[config.mk]
export PLATFORM = ihp-sg13g2
export DESIGN_NAME = gamecube_frame_transmitter
export DESIGN_NICKNAME = d
export VERILOG_FILES = /design/src/rtl/gamecube_pkg.sv /design/src/rtl/gamecube_vbit_timer.sv /design/src/rtl/gamecube_frame_transmitter.sv
export SDC_FILE = /design/constraint.sdc
export NUM_CORES = 1
export LEC_CHECK = 0
export BUFFER_PORTS_ARGS = -buffer_cell sg13g2_buf_2
export CORE_UTILIZATION = 40
export CTS_CLUSTER_DIAMETER = 120
export DETAILED_ROUTE_END_ITERATION = 10
export GPL_TIMING_DRIVEN = 0
export PLACE_DENSITY = 0.6
export SKIP_LAST_GASP = 1
export SYNTH_ARGS = -nofsm -noshare
export SYNTH_HDL_FRONTEND = slang
export SYNTH_SLANG_ARGS = --single-unit
[constraint.sdc]
create_clock -name CLK -period 3.3 [get_ports CLK]
set_clock_uncertainty 0.2 [all_clocks]
set_input_delay 0.825 -clock CLK [delete_from_list [all_inputs] [get_ports CLK]]
set_output_delay 0.825 -clock CLK [all_outputs]
set_load 0.1 [all_outputs]
[src/rtl/gamecube_pkg.sv]
// rtl/gamecube_pkg.sv - shared state encoding and vbit patterns for the GameCube transmitter
package gamecube_pkg;

    typedef enum logic [1:0] {
        ST_IDLE = 2'd0,
        ST_DATA = 2'd1,
        ST_STOP = 2'd2
    } tx_state_t;

    localparam int VBITS_PER_BIT = 4;

    // Patterns are written vbit0 first, so vbit0 lives in bit 3.
    localparam logic [3:0] VBIT_PATTERN_ZERO = 4'b0001;
    localparam logic [3:0] VBIT_PATTERN_ONE  = 4'b0111;
    localparam logic [3:0] VBIT_PATTERN_STOP = VBIT_PATTERN_ONE;

    function automatic logic vbit_value(input logic [1:0] idx, input logic [3:0] pattern);
        return pattern[2'd3 - idx];
    endfunction

endpackage

[src/rtl/gamecube_vbit_timer.sv]
// rtl/gamecube_vbit_timer.sv - virtual-bit prescaler and vbit index within a bit
module gamecube_vbit_timer
    import gamecube_pkg::*;
#(
    parameter int CLKS_PER_VBIT = 1
) (
    input  logic       CLK,
    input  logic       RST,
    input  logic       clear,
    output logic       vbit_strobe,
    output logic [1:0] vbit_idx,
    output logic       bit_strobe
);

    generate
        if (CLKS_PER_VBIT == 1) begin : g_no_prescale
            assign vbit_strobe = !clear;
        end else begin : g_prescale
            localparam int CNT_W = $clog2(CLKS_PER_VBIT);
            logic [CNT_W-1:0] cnt;

            always_ff @(posedge CLK or posedge RST) begin
                if (RST) begin
                    cnt <= '0;
                end else if (clear || vbit_strobe) begin
                    cnt <= '0;
                end else begin
                    cnt <= cnt + 1'b1;
                end
            end

            assign vbit_strobe = !clear && (cnt == CNT_W'(CLKS_PER_VBIT - 1));
        end
    endgenerate

    always_ff @(posedge CLK or posedge RST) begin
        if (RST) begin
            vbit_idx <= 2'd0;
        end else if (clear) begin
            vbit_idx <= 2'd0;
        end else if (vbit_strobe) begin
            vbit_idx <= vbit_idx + 2'd1;
        end
    end

    assign bit_strobe = vbit_strobe && (vbit_idx == 2'(VBITS_PER_BIT - 1));

endmodule

[src/rtl/gamecube_frame_transmitter.sv]
// rtl/gamecube_frame_transmitter.sv - frame serialiser with 4-vbit GameCube line encoding
module gamecube_frame_transmitter
    import gamecube_pkg::*;
#(
    parameter int DATA_WIDTH    = 24,
    parameter int CLKS_PER_VBIT = 1,
    parameter int LEN_WIDTH     = $clog2(DATA_WIDTH + 1)
) (
    input  logic                  CLK,
    input  logic                  RST,
    input  logic [DATA_WIDTH-1:0] TX_DATA,
    input  logic [LEN_WIDTH-1:0]  TX_LEN,
    input  logic                  TX_VALID,
    output logic                  TX_READY,
    output logic                  DATALINE,
    output logic                  BUSY,
    output logic                  DONE
);

    tx_state_t             state, state_nxt;
    logic [DATA_WIDTH-1:0] shift, shift_nxt;
    logic [LEN_WIDTH-1:0]  bits_left, bits_left_nxt;
    logic                  line_nxt, busy_nxt, done_nxt, ready_nxt;
    logic [LEN_WIDTH-1:0]  len_clamped;
    logic                  vbit_strobe, bit_strobe;
    logic [1:0]            vbit_idx;

    gamecube_vbit_timer #(
        .CLKS_PER_VBIT(CLKS_PER_VBIT)
    ) u_timer (
        .CLK        (CLK),
        .RST        (RST),
        .clear      (state == ST_IDLE),
        .vbit_strobe(vbit_strobe),
        .vbit_idx   (vbit_idx),
        .bit_strobe (bit_strobe)
    );

    assign len_clamped = (TX_LEN > LEN_WIDTH'(DATA_WIDTH)) ? LEN_WIDTH'(DATA_WIDTH) : TX_LEN;

    always_comb begin
        state_nxt     = state;
        shift_nxt     = shift;
        bits_left_nxt = bits_left;
        line_nxt      = DATALINE;
        busy_nxt      = BUSY;
        done_nxt      = 1'b0;
        ready_nxt     = TX_READY;
        case (state)
            ST_IDLE: begin
                line_nxt  = 1'b1;
                busy_nxt  = 1'b0;
                ready_nxt = 1'b1;
                // The first vbit goes out on the accept edge itself.
                if (TX_VALID && TX_READY) begin
                    shift_nxt     = TX_DATA;
                    bits_left_nxt = len_clamped;
                    line_nxt      = 1'b0;
                    busy_nxt      = 1'b1;
                    ready_nxt     = 1'b0;
                    state_nxt     = (len_clamped == '0) ? ST_STOP : ST_DATA;
                end
            end
            ST_DATA: begin
                if (bit_strobe) begin
                    shift_nxt     = shift << 1;
                    bits_left_nxt = bits_left - 1'b1;
                    line_nxt      = 1'b0;
                    if (bits_left == LEN_WIDTH'(1)) begin
                        state_nxt = ST_STOP;
                    end
                end else if (vbit_strobe) begin
                    line_nxt = vbit_value(vbit_idx + 2'd1,
                                          shift[DATA_WIDTH-1] ? VBIT_PATTERN_ONE : VBIT_PATTERN_ZERO);
                end
            end
            ST_STOP: begin
                if (bit_strobe) begin
                    state_nxt = ST_IDLE;
                    line_nxt  = 1'b1;
                    busy_nxt  = 1'b0;
                    done_nxt  = 1'b1;
                    ready_nxt = 1'b1;
                end else if (vbit_strobe) begin
                    line_nxt = vbit_value(vbit_idx + 2'd1, VBIT_PATTERN_STOP);
                end
            end
            default: begin
                state_nxt = ST_IDLE;
            end
        endcase
    end

    always_ff @(posedge CLK or posedge RST) begin
        if (RST) begin
            state     <= ST_IDLE;
            shift     <= '0;
            bits_left <= '0;
            DATALINE  <= 1'b1;
            BUSY      <= 1'b0;
            DONE      <= 1'b0;
            TX_READY  <= 1'b0;
        end else begin
            state     <= state_nxt;
            shift     <= shift_nxt;
            bits_left <= bits_left_nxt;
            DATALINE  <= line_nxt;
            BUSY      <= busy_nxt;
            DONE      <= done_nxt;
            TX_READY  <= ready_nxt;
        end
    end

endmodule

Word-level counts from Yosys, hierarchy flattened

Index checks and enable logic that the tools add are counted.

Register bits after elaboration: 37
Bits of input ports: 32
Output and inout port bits: 4
Logic and storage cells: 62

$add $sub $neg: 3
$lt $le $gt $ge: 2
Equality and inequality tests: 8
Multiplexer cells: 30
Reductions and logical operators: 11

Operators with widths:

| operator                                                                      | count |
|---|---|
| 24-bit 2-to-1 mux                                                             | 2 |
| 24-bit one-hot mux with 2 select lines                                        | 1 |
| 5-bit 2-to-1 mux                                                              | 3 |
| 2-bit 2-to-1 mux                                                              | 6 |
| 1-bit 2-to-1 mux                                                              | 10 |
| 5-bit one-hot mux with 2 select lines                                         | 1 |
| 2-bit inequality test (second input constant)                                 | 4 |
| 2-bit one-hot mux with 3 select lines                                         | 1 |
| 5-bit by 1-bit == test with 1-bit output (second input constant)              | 1 |
| 5-bit > comparator (second input constant)                                    | 1 |
| 5-bit logical NOT                                                             | 1 |
| 5-bit by 1-bit subtractor with 5-bit output (second input constant)           | 1 |
| 1-bit binary-select mux with 2-bit select                                     | 2 |
| 2-bit == test (second input constant)                                         | 2 |
| 1-bit one-hot mux with 2 select lines                                         | 2 |
| 4-bit AND reduction                                                           | 1 |
| 2-bit nonzero test                                                            | 2 |
| 2-bit by 3-bit less-than comparator with 1-bit output (second input constant) | 1 |
| 3-bit 2-to-1 mux                                                              | 1 |
| 1-bit one-hot mux with 3 select lines                                         | 1 |
| 3-bit AND reduction                                                           | 1 |
| 3-bit nonzero test                                                            | 1 |
| 2-bit by 1-bit adder with 2-bit output (second input constant)                | 1 |
| 2-bit by 1-bit == test with 1-bit output (second input constant)              | 1 |
| 5 further kinds                                                               | 6 |

Depth between registers and ports, before layout

Gate-level depths: netlist of run 1.

Depth after elaboration: 6
Mapped depth: 6
Depth with buffers taken out: 4

By module

A second synthesis of run 1 with hierarchy kept.

Cell total of the unflattened synthesis: 169
Area total of the unflattened synthesis: 3,498.0 µm²

Modules (own cells, without submodules):

| module                     | times used | cells an instance | area an instance (µm²) | seq. area each (µm²) |
|---|---|---|---|---|
| gamecube_frame_transmitter | 1          | 161               | 3,345.6                | 1,714.6 |
| gamecube_vbit_timer        | 1          | 8                 | 152.4                  | 98.0 |

Least setup slack after synthesis of run 1

OpenSTA, ideal clock, no wires.

Path kind: input -> register
Start: input TX_VALID
End: register shift[17]
Library setup time: 123 ps
Arrival time: 1,426 ps
Required time: 2,977 ps
Path slack: 1,551 ps
Stages on the path: 4
Buffers on the path: 1
Cells stage by stage: nand3b_1 -> a21oi_2 -> buf_8 -> mux2_2

Longest elaborated chain between the ends: 3

RTL lines:

| what                            | line                              | RTL |
|---|---|---|
| from (decl)                     | gamecube_frame_transmitter.sv:13  | `input logic TX_VALID,` |
| 1-bit logical AND               | gamecube_frame_transmitter.sv:55  | `if (TX_VALID && TX_READY) begin` |
| 2-bit inequality test (no line) | --                                |  |
| 3-bit AND reduction (no line)   | --                                |  |
| to (signal assigned)            | gamecube_frame_transmitter.sv:105 | `shift <= shift_nxt;` |
| to (decl)                       | gamecube_frame_transmitter.sv:21  | `logic [DATA_WIDTH-1:0] shift, shift_nxt;` |

Every way passes these cells.
A chain may end at the register's enable or synchronous reset.

Worst setup path in the final report of run 1

Start: input TX_VALID
End: register shift[19]

The elaborated chain is that of the path after synthesis.

==> results of run 1 <==
==> cell usage in the layout (no fill, tap or decap), drive strengths merged <==
cell type,instances
a21o,3
a21oi,10
a22oi,4
and2,2
buf,67
dfrbpq,37
inv,12
mux2,45
nand2,12
nand2b,4
nand3,7
nand3b,3
nand4,2
nor2,5
nor2b,4
nor3,2
nor4,1
o21ai,10
or2,1
xnor2,1
==> flip-flops by register name, indices dropped and copies added (netlist names) <==
name	count
u_timer.vbit_idx	2
shift	24
DATALINE	1
bits_left	5
BUSY	1
DONE	1
state	2
TX_READY	1
==> metrics by stage <==
step	cells	utilization	area, sq um
finish	232	0.480	4060
global route	232	0.480	4060
CTS	232	0.480	4060
detailed placement	220	0.463	3910
global placement	206	0.451	3810
floorplan	171	-	3490
==> logic make-up after synthesis <==
| group | after synthesis | share of synthesized area |
|---|---|---|
| flops | 37 | 0.519 |
| simple gates | 43 | 0.108 |
| xor+xnor | 1 | 0.00416 |
| mux | 45 | 0.237 |
| buf+inv | 18 | 0.0551 |
| compound gates | 27 | 0.0768 |
==> worst max-delay path by stage <==
stage	end	cells past startpoint
finish	shift[19]	6
CTS	shift[23]	6
detailed placement	shift[19]	6
floorplan	BUSY	1
global placement	shift[5]	2
global route	shift[19]	6
==> routing by layer <==
layer   share of wire  up-vias
Metal1              -      753
Metal2           0.52      619
Metal3           0.46       17
Metal4          0.013        2
Metal5         0.0024        -
==> final cells by class <==
cell class,instances,share of cell area
Clock inverter,3,0.00402
Buffer,9,0.0353
Timing Repair Buffer,49,0.103
Inverter,9,0.0121
Multi-Input combinational cell,116,0.367
Clock buffer,9,0.0322
Sequential cell,37,0.447
==> power groups by stage <==
stage / logic, W / registers, W / clock network [W]
floorplan: 0.000455 / 0.000941 / 0
global placement: 0.000571 / 0.000928 / 0
detailed placement: 0.000594 / 0.000926 / 0
CTS: 0.000594 / 0.000921 / 0.000212
global route: 0.000638 / 0.000937 / 0.000231
finish: 0.000589 / 0.000919 / 0.000205
==> worst max-delay path, cell delays in order <==
cell	delay, ns
buf_2	0.06
nand3b_1	0.12
a21oi_2	0.25
buf_8	0.14
buf_1	0.20
mux2_2	0.23
==> run metrics, run 1 <==
num rows 24; peak-usage layer in the global routing report Metal2; leading cell types by total area after synthesis dfrbpq_1 (52%), mux2_1 (20%), mux2_2 (4.0%), buf_8 (2.7%), o21ai_1 (2.6%); Hold EP BUSY; maximum clock rate 519 MHz; number of clock buffers inserted by TritonCTS 9; r2r endpoint shift[19]; number of standard cells after synthesis 171; pins over their fanout limit 0; routing usage on Metal2 0.126; worst-skew pair later-pin latency 0.22 ns; Cell Pwr Density 422 nW/um^2; share of the synthesized area in the top cell type 0.519; final hold violations 0; most frequently used cell type in the post-synthesis netlist mux2_1; number of buffers inserted by post-CTS setup repair 0; worst path setup slack after routing 1.37 ns; routed via count divided by cell count 6.00; Clock transition at path regs 0.04 ns; number of pins with negative max-slew slack in the final report 0; Well-Tap Cells 0; count of filler cells inserted in the layout 510; NumNets Final 263; Max Cap Viol 0; final RePlAce weighted congestion 0.503; vias in the first global route 1503; fraction of Metal4 tracks used by global routing 0; startpoint of the lowest-slack hold path BUSY; mean instance size in the synthesized netlist 20.4 sq um; quantity of I/O buffers inserted on ports 35; clock share of power 0.120; count of cells along the worst hold path 2; number of DRC violations after detailed routing 0; final critical path time including I/O delays and setup 1.93 ns; critical path fanouts, max 8; initial antenna violation count 0; crit path capture type flip-flop; worst vdd rail ir drop 2.02 mV; power share of the sequential group 0.536; switching share of power 0.248; top cells by instance count after synthesis mux2_1 (38), dfrbpq_1 (37), nand2_1 (12), o21ai_1 (10); top cell type by total area after synthesis dfrbpq_1; count of nets left with antenna violations after detail routing 0; layout cell share with drive strength beyond 1 0.259; maximum number of pins on one net before global-route repair 9; P&R area growth vs syn 16.2%; setup violators final 0; global-route wire length before repair 9150 microns; number of H-tree levels 3; worst-margin pin slew 0.288 ns; WL Metal2 3030 microns; number of iterations in the first detailed-routing pass 4; leakage power 294 nW; RSZ-0062 raised after global routing no; post-layout total power 0.00171 W; net count after synthesis 203; number of gates resized after CTS 0; All-Layer GR Usage 0.0517; Routed Metal3 length 2670 microns; Critical Path Source Type primary input; part of the cycle the worst path needs 0.584; minimum setup slack after placement 1.13 ns; Core Box Area 8450 sq um; dominant register cell in the synthesized netlist dfrbpq_1; proportion of synthesized chip area in sequential cells 0.519; initial cell density of the core 0.413; data required time of the worst path 3.21 ns; area taken by multi-input logic gates 1490 sq um; violation count after the first detailed-route iteration 58; Metal3 routing resource usage after global routing 0.0854; floorplan die area 16500 sq um; reg-to-reg setup timing slack 1.54 ns; post-synthesis cell area 3490 sq um; clk sink count 37; die boundary width 128 microns; outcome finished clean; type of the most critical hold path flip-flop to flip-flop; Routed Wire Length 5790 microns; global-route congestion overflow total 0; critical path class primary input to flip-flop; routed wirelength normalized by instance count 25.0 microns; storage element area 1810 sq um; cell chosen for the clock root buf_4; remaining max-slew budget at the tightest pin 0.885; clk buf depth 2; number of cell instances on the worst register-to-register path 7; antenna diode count 0; TritonCTS clock tree done; count of hold buffers inserted by post-cts repair 0; part of the power in combinational logic 0.344; switching component of the power 0.000426 W; total half-perimeter wirelength after legalization and detailed placement 4480 microns; post-synthesis sequential element count 37; worst hold margin 0.0976 ns; io pins 36; TNS Setup 0 ns; startpoint of the worst setup timing path TX_VALID; Warnings, synthesis 1; die boundary height 128 microns; routed wire length on Metal4 77 microns; internal power consumption 0.00129 W; distinct cell type count of the synthesized netlist 25; via total after detailed routing 1391; worst r2r src state[0]; WP data arrival 1.83 ns
Power figures use the tool's default switching activity.
==> inputs of run 2 (changes only) <==
--- a/config.mk
+++ b/config.mk
@@ -5,12 +5,13 @@
 export SDC_FILE = /design/constraint.sdc
 export NUM_CORES = 1
 export LEC_CHECK = 0
+export ABC_AREA = 1
 export BUFFER_PORTS_ARGS = -buffer_cell sg13g2_buf_2
 export CORE_UTILIZATION = 40
 export CTS_CLUSTER_DIAMETER = 120
 export DETAILED_ROUTE_END_ITERATION = 10
 export GPL_TIMING_DRIVEN = 0
-export PLACE_DENSITY = 0.6
+export PLACE_DENSITY = 0.62
 export SKIP_LAST_GASP = 1
 export SYNTH_ARGS = -nofsm -noshare
 export SYNTH_HDL_FRONTEND = slang
==> constraint.sdc (replaced) <==
create_clock -name CLK -period 1.6 [get_ports CLK]
set_clock_uncertainty 0.2 [all_clocks]
set_input_delay 0.4 -clock CLK [delete_from_list [all_inputs] [get_ports CLK]]
set_output_delay 0.4 -clock CLK [all_outputs]
set_load 0.1 [all_outputs]
==> run 2 against run 1 <==
  * Register-to-register slack got worse by 1.4 ns
  * Critical path depth increased by 4
  * Synthesized cell count grew 36%
  * Clock power rose by 110%
  * Largest power group unchanged
  * Critical path type is now flip-flop to flip-flop
  * Critical endpoint is now shift[13]
  * Worst hold slack lost 0.023 ns
  * Core utilization rose by 1.1 points
==> run metrics, run 2 <==
routed wire length on Metal4 40 microns (-48%); number of H-tree levels 3 (unchanged); antenna diode count 0 (unchanged); leakage power 291 nW (-0.98%); NumNets Final 328 (+25%); distinct cell type count of the synthesized netlist 19 (-24%); Well-Tap Cells 0 (unchanged); setup violators final 0 (unchanged); critical path fanouts, max 8 (unchanged); dominant register cell in the synthesized netlist dfrbpq_1; dpl cell area 4060 sq um (+3.8%); top sig layer Metal5; initial antenna violation count 0 (unchanged); clk buf depth 2 (unchanged); final hold violations 0 (unchanged); P&R area growth vs syn 16.5%; remaining max-slew budget at the tightest pin 0.903 (+0.0174); die boundary width 130 microns (+1.3%); WP data arrival 1.37 ns (-0.46 ns); post-synthesis cell area 3620 sq um (+3.7%); Critical Path Source Type flip-flop; most frequently used cell type in the post-synthesis netlist nand2_1; cell chosen for the clock root buf_4; share of the synthesized area in the top cell type 0.501 (-0.0185); routed wirelength normalized by instance count 22.9 microns (-8.2%); critical path class flip-flop to flip-flop; die boundary height 130 microns (+1.3%); total half-perimeter wirelength after legalization and detailed placement 5150 microns (+15%); number of iterations in the first detailed-routing pass 4 (unchanged); WL Metal2 3800 microns (+26%); dominant combinational cell family by area after synthesis simple AND/OR/NAND/NOR gates; layout cell share with drive strength beyond 1 0.219 (-0.0398); number of DRC violations after detailed routing 0 (unchanged); via total after detailed routing 1673 (+20%); number of flip-flops in the largest register 24 (unchanged); pins over their fanout limit 0 (unchanged); most used cells in the layout excluding fill and tap cells nand2_1 (54), o21ai_1 (51), buf_2 (40); routed via count divided by cell count 5.63 (-6.0%); worst hold margin 0.0742 ns (-0.0234 ns); violation count after the first detailed-route iteration 85 (+47%); part of the cycle the worst path needs 0.926; outcome finished clean; mux share of post-synthesis cell area 0 (-0.237); global-route wire length before repair 11000 microns (+20%); number of standard cells after synthesis 233 (+36%); vias in the first global route 1739 (+16%); worst-skew pair later-pin latency 0.23 ns (about the same); maximum clock rate 675 MHz; final RePlAce weighted congestion 0.471 (-6.3%); RSZ-0062 raised after global routing no; post-synthesis sequential element count 37 (unchanged); Routed Wire Length 6800 microns (+17%); crit path capture type flip-flop; floorplan die area 16900 sq um (+2.7%); proportion of synthesized chip area in sequential cells 0.501 (-0.0185); maximum number of pins on one net before global-route repair 9 (unchanged); type of the most critical hold path flip-flop to flip-flop; All-Layer GR Usage 0.0581 (+0.00639); final critical path time including I/O delays and setup 1.48 ns; net count after synthesis 265 (+31%); Core Box Area 8580 sq um (+1.5%); mean instance size in the synthesized netlist 15.5 sq um (-24%); Warnings, synthesis 1 (unchanged); simple-gate share of the synthesized area 0.242 (+0.134); TritonCTS clock tree done; clk sink count 37 (unchanged); initial cell density of the core 0.422 (+0.00872); count of nets left with antenna violations after detail routing 0 (unchanged); XOR/XNOR share of the synthesized area 0 (-0.00416); top cells by instance count after synthesis nand2_1 (54), o21ai_1 (51), dfrbpq_1 (37), nand2b_1 (24), nor2_1 (13); io pins 36 (unchanged); global-route congestion overflow total 0 (unchanged); complex-gate fraction of the synthesized area 0.156 (+0.0795); number of pins with negative max-slew slack in the final report 0 (unchanged); Routed Metal3 length 2950 microns (+10%); most common library cell in the layout ignoring fill and taps nand2_1; Non-Filler Cell Area, Final 4220 sq um (+3.9%); worst-margin pin slew 0.244 ns (-0.0437 ns); quantity of I/O buffers inserted on ports 35 (unchanged); leading cell types by total area after synthesis dfrbpq_1 (50%), o21ai_1 (13%), nand2_1 (11%), nand2b_1 (6.0%), buf_16 (3.8%); worst vdd rail ir drop 7.60 mV (+280%); Clock transition at path regs 0.04 ns (about the same); number of clock buffers inserted by TritonCTS 9 (unchanged); count of hold buffers inserted by post-cts repair 0 (unchanged); Reg with most FFs shift; Max Cap Viol 0 (unchanged); Cell Pwr Density 923 nW/um^2 (+120%); data required time of the worst path 1.49 ns (-1.72 ns); largest registers shift x24, bits_left x5; num rows 24 (unchanged); top cell type by total area after synthesis dfrbpq_1
-- run 2: changes by cell type after synthesis, sizes merged, moves of 5 or more --
cell,before,now
nor2,5,14
nand2b,4,24
o21ai,10,51
inv,9,14
nand2,12,56
mux2,45,0
-- run 2: final timing paths --
| path | startpoint | end | slack, ns | cells past startpoint |
|---|---|---|---|---|
| worst max-delay path | state[1] | shift[13] | 0.12 | 10 |
| worst min-delay path | u_timer.vbit_idx[0] | u_timer.vbit_idx[0] | 0.07 | 1 |
| worst max register to register | state[1] | shift[13] | 0.12 | 10 |
| worst min register to register | u_timer.vbit_idx[0] | u_timer.vbit_idx[0] | 0.07 | 1 |
| max in group asynchronous | RST | state[1] | 0.44 | 4 |
| min in group asynchronous | RST | shift[9] | 0.35 | 3 |
-- run 2: stage by stage --
step,setup TNS [ns],util,cells,setup slack [ns],power (W)
floorplan,0,-,233,0.149,0.00309
global route,0,0.492,297,0.0198,0.00415
CTS,0,0.491,297,0.0407,0.00390
finish,0,0.492,297,0.119,0.00390
global placement,-7.18,0.459,268,-0.203,0.00337
detailed placement,0,0.474,285,0.00364,0.00346
-- run 2: per-layer routing --
| metal | global-route usage | vias up |
|---|---|---|
| Metal1 | - | 920 |
| Metal4 | 0 | 2 |
| Metal3 | 0.0887 | 27 |
| Metal5 | 0 | - |
| Metal2 | 0.152 | 724 |
-- run 2: critical path, cell delays in order (launching register included) --
cell and delay (ns):
dfrbpq_1 0.23, inv_4 0.05, nand2_2 0.05, buf_8 0.09
inv_4 0.03, buf_2 0.12, a21oi_2 0.09, buf_8 0.11
buf_16 0.08, buf_1 0.15, o21ai_1 0.14
-- run 2: report_power, final --
| group | switching [W] | internal (W) | total [W] |
|---|---|---|---|
| registers | 0.000173 | 0.00185 | 0.00202 |
| clock network | 0.000223 | 0.000212 | 0.000435 |
| logic | 0.000835 | 0.000604 | 0.00144 |
-- run 2: kinds of logic after synthesis --
| logic type | after synthesis |
|---|---|
| AOI/OAI and AO/OA | 61 |
| buffers and inverters | 26 |
| DFF | 37 |
| and+or+nand+nor | 109 |
-- run 2: repair_timing --
action | in CTS | in global routing
setup buffers | 0 | 0
pin swaps | 0 | 0
gates cloned | 0 | 0
resized for setup | 1 | 4
endpoints found under the setup margin | 1 | 25
-- run 2: area by class of cell --
type,instances,area [sq um]
clock inverters,3,16.3
inverters,14,98.0
flip-flops and latches,37,1810
plain buffers,12,269
multi-input cells,170,1440
repair buffers,52,448
clock buffers,9,131
fillers,531,4360
==> inputs of run 3 (changes only) <==
--- a/config.mk
+++ b/config.mk
@@ -11,7 +11,7 @@
 export CTS_CLUSTER_DIAMETER = 120
 export DETAILED_ROUTE_END_ITERATION = 10
 export GPL_TIMING_DRIVEN = 0
-export PLACE_DENSITY = 0.62
+export PLACE_DENSITY = 0.69
 export SKIP_LAST_GASP = 1
 export SYNTH_ARGS = -nofsm -noshare
 export SYNTH_HDL_FRONTEND = slang
==> run 3 against run 2 <==
  * Die area stayed put
  * Critical path depth is 1 higher
  * Combinational power hardly changed
  * Global-route usage is 0.14 points lower
  * Final cell count is 0.34% lower
  * Non-clock buffer count is 1 lower
  * Wire length is 4.5% lower
  * Worst hold slack better by 0.0016 ns
  * Cell area is 0.26% lower
  * Worst setup slack worse by 0.0045 ns
  * Largest power group unchanged
  * Flip-flop and latch count stayed put
  * Core utilization is 0.13 points lower
==> run metrics, run 3 (synthesis gave the netlist of run 2 again) <==
routed wirelength normalized by instance count 21.9 microns (-4.2%); number of cell instances on the worst register-to-register path 11 (+1); via total after detailed routing 1665 (-0.48%); antenna diode count 0 (unchanged); cell chosen for the clock root buf_4; Routed Metal3 length 2930 microns (-0.48%); floorplan die area 16900 sq um (unchanged); most common library cell in the layout ignoring fill and taps nand2_1; final critical path time including I/O delays and setup 1.49 ns (+0.00455 ns); Critical Path Source Type flip-flop; worst hold margin 0.0759 ns (+0.00164 ns); number of pins with negative max-slew slack in the final report 0 (unchanged); global-route wire length before repair 10700 microns (-2.9%); number of flip-flops in the largest register 24 (unchanged); number of buffer and inverter instances along the worst setup path 7 (unchanged); P&R area growth vs syn 16.2%; die boundary height 130 microns (unchanged); core utilization of the finished layout 0.490 (-0.00127); WP data arrival 1.38 ns (about the same); top cell family by delay on the critical path buffers and inverters; internal power consumption 0.00266 W (-0.18%); filler-free cell count of the finished design 296 (-0.34%); die boundary width 130 microns (unchanged); All-Layer GR Usage 0.0567 (-0.00142); count of filler cells inserted in the layout 533 (+0.38%); initial cell density of the core 0.422 (unchanged); number of iterations in the first detailed-routing pass 4 (unchanged); count of cells along the worst hold path 1 (unchanged); global-route congestion overflow total 0 (unchanged); violation count after the first detailed-route iteration 59 (-31%); maximum number of pins on one net before global-route repair 9 (unchanged); number of buffers inserted by post-CTS setup repair 0 (unchanged); final hold violations 0 (unchanged); minimum setup slack after placement 0.0242 ns (+0.0205 ns); initial antenna violation count 0 (unchanged); io pins 36 (unchanged); setup violators final 0 (unchanged); total half-perimeter wirelength after legalization and detailed placement 5040 microns (-2.1%); Core Box Area 8580 sq um (unchanged); Max Cap Viol 0 (unchanged); clk buf depth 2 (unchanged); worst-path cell chain inv_4 -> nand2_2 -> buf_8 -> inv_4 -> buf_2 -> a21oi_2 -> buf_8 -> buf_16 -> buf_1 -> nand2_1 -> o21ai_1; worst path setup slack after routing 0.114 ns (-0.00455 ns); Clock transition at path regs 0.04 ns (about the same); vias in the first global route 1727 (-0.69%); routed via count divided by cell count 5.63 (-0.14%); num rows 24 (unchanged); critical path class flip-flop to flip-flop; number of DRC violations after detailed routing 0 (unchanged); part of the cycle the worst path needs 0.929 (+0.00284); count of nets left with antenna violations after detail routing 0 (unchanged); data required time of the worst path 1.50 ns (about the same); Reg with most FFs shift; Placed Cells 284 (-0.35%); quantity of I/O buffers inserted on ports 35 (unchanged); most used cells in the layout excluding fill and tap cells nand2_1 (54), o21ai_1 (51), buf_2 (38); switching component of the power 0.00121 W (-2.1%); critical path fanouts, max 8 (unchanged); clk sink count 37 (unchanged); pins over their fanout limit 0 (unchanged); final RePlAce weighted congestion 0.474 (+0.62%); maximum clock rate 673 MHz (-0.31%); largest registers shift x24, bits_left x5; leakage power 294 nW (+0.87%); RSZ-0062 raised after global routing no; clock share of power 0.110 (-0.002); count of hold buffers inserted by post-cts repair 0 (unchanged); worst-path cell with the longest stage delay dfrbpq_1; CP peak stage delay 0.25 ns (+0.02 ns); NumNets Final 327 (-0.30%); area taken by multi-input logic gates 1440 sq um (unchanged); post-layout total power 0.00387 W (-0.78%); WL Metal2 3480 microns (-8.5%); outcome finished clean; layout cell share with drive strength beyond 1 0.213 (-0.00602); routed wire length on Metal4 82 microns (+110%); switching share of power 0.312 (-0.00416); remaining max-slew budget at the tightest pin 0.903 (about the same); path length in cells of the critical path 11 (+1); power share of the sequential group 0.523 (+0.004); type of the most critical hold path flip-flop to flip-flop; worst vdd rail ir drop 7.27 mV (-4.3%); TritonCTS clock tree done; storage element area 1810 sq um (unchanged); number of H-tree levels 3 (unchanged); part of the power in combinational logic 0.367 (-0.002); worst-margin pin slew 0.242 ns (-0.00180 ns); Cell Pwr Density 919 nW/um^2 (-0.53%); crit path capture type flip-flop; worst-skew pair later-pin latency 0.23 ns (about the same); Well-Tap Cells 0 (unchanged); Routed Wire Length 6490 microns (-4.5%); number of clock buffers inserted by TritonCTS 9 (unchanged)
-- run 3: worst paths after layout --
path	startpoint	endpoint	slack, ns
max	state[1]	shift[1]	0.11
min	u_timer.vbit_idx[0]	u_timer.vbit_idx[0]	0.08
max reg2reg	state[1]	shift[1]	0.11
min reg2reg	u_timer.vbit_idx[0]	u_timer.vbit_idx[0]	0.08
max in group asynchronous	RST	shift[6]	0.40
min in group asynchronous	RST	shift[20]	0.24
-- run 3: timing repair --
| action | in CTS | in global routing |
|---|---|---|
| gates resized for setup | 0 | 3 |
| hold endpoints to repair | 0 | 0 |
| setup endpoints to repair | 0 | 21 |
-- run 3: through the flow --
step / area [sq um] / TNS (ns)
4_1_cts: 4200 / 0
3_5_place_dp: 4060 / 0
5_1_grt: 4210 / 0
3_3_place_gp: 3940 / -5.70
6_report: 4210 / 0
2_1_floorplan: 3620 / 0
-- run 3: cell type report --
class                      instances  area share
multi-input combinational        170       0.343
sequential                        37       0.431
clock inverter                     3     0.00388
clock buffer                       9      0.0310
timing repair buffer              51       0.104
inverter                          14      0.0233
buffer                            12      0.0638
-- run 3: power by group through the flow --
stage          sequential (W)  clock [W]  combinational, W
2_1_floorplan         0.00207          0           0.00102
3_3_place_gp          0.00203          0           0.00132
3_5_place_dp          0.00203          0           0.00142
4_1_cts               0.00202   0.000438           0.00142
5_1_grt               0.00205   0.000478           0.00158
6_report              0.00202   0.000427           0.00142
-- run 3: metal layers --
layer | share of wire | vias to the layer above | global-route usage
Metal4 | 0.013 | 0 | 0
Metal5 | 0 | - | 0
Metal3 | 0.45 | 25 | 0.0899
Metal2 | 0.54 | 726 | 0.143
Metal1 | - | 914 | -
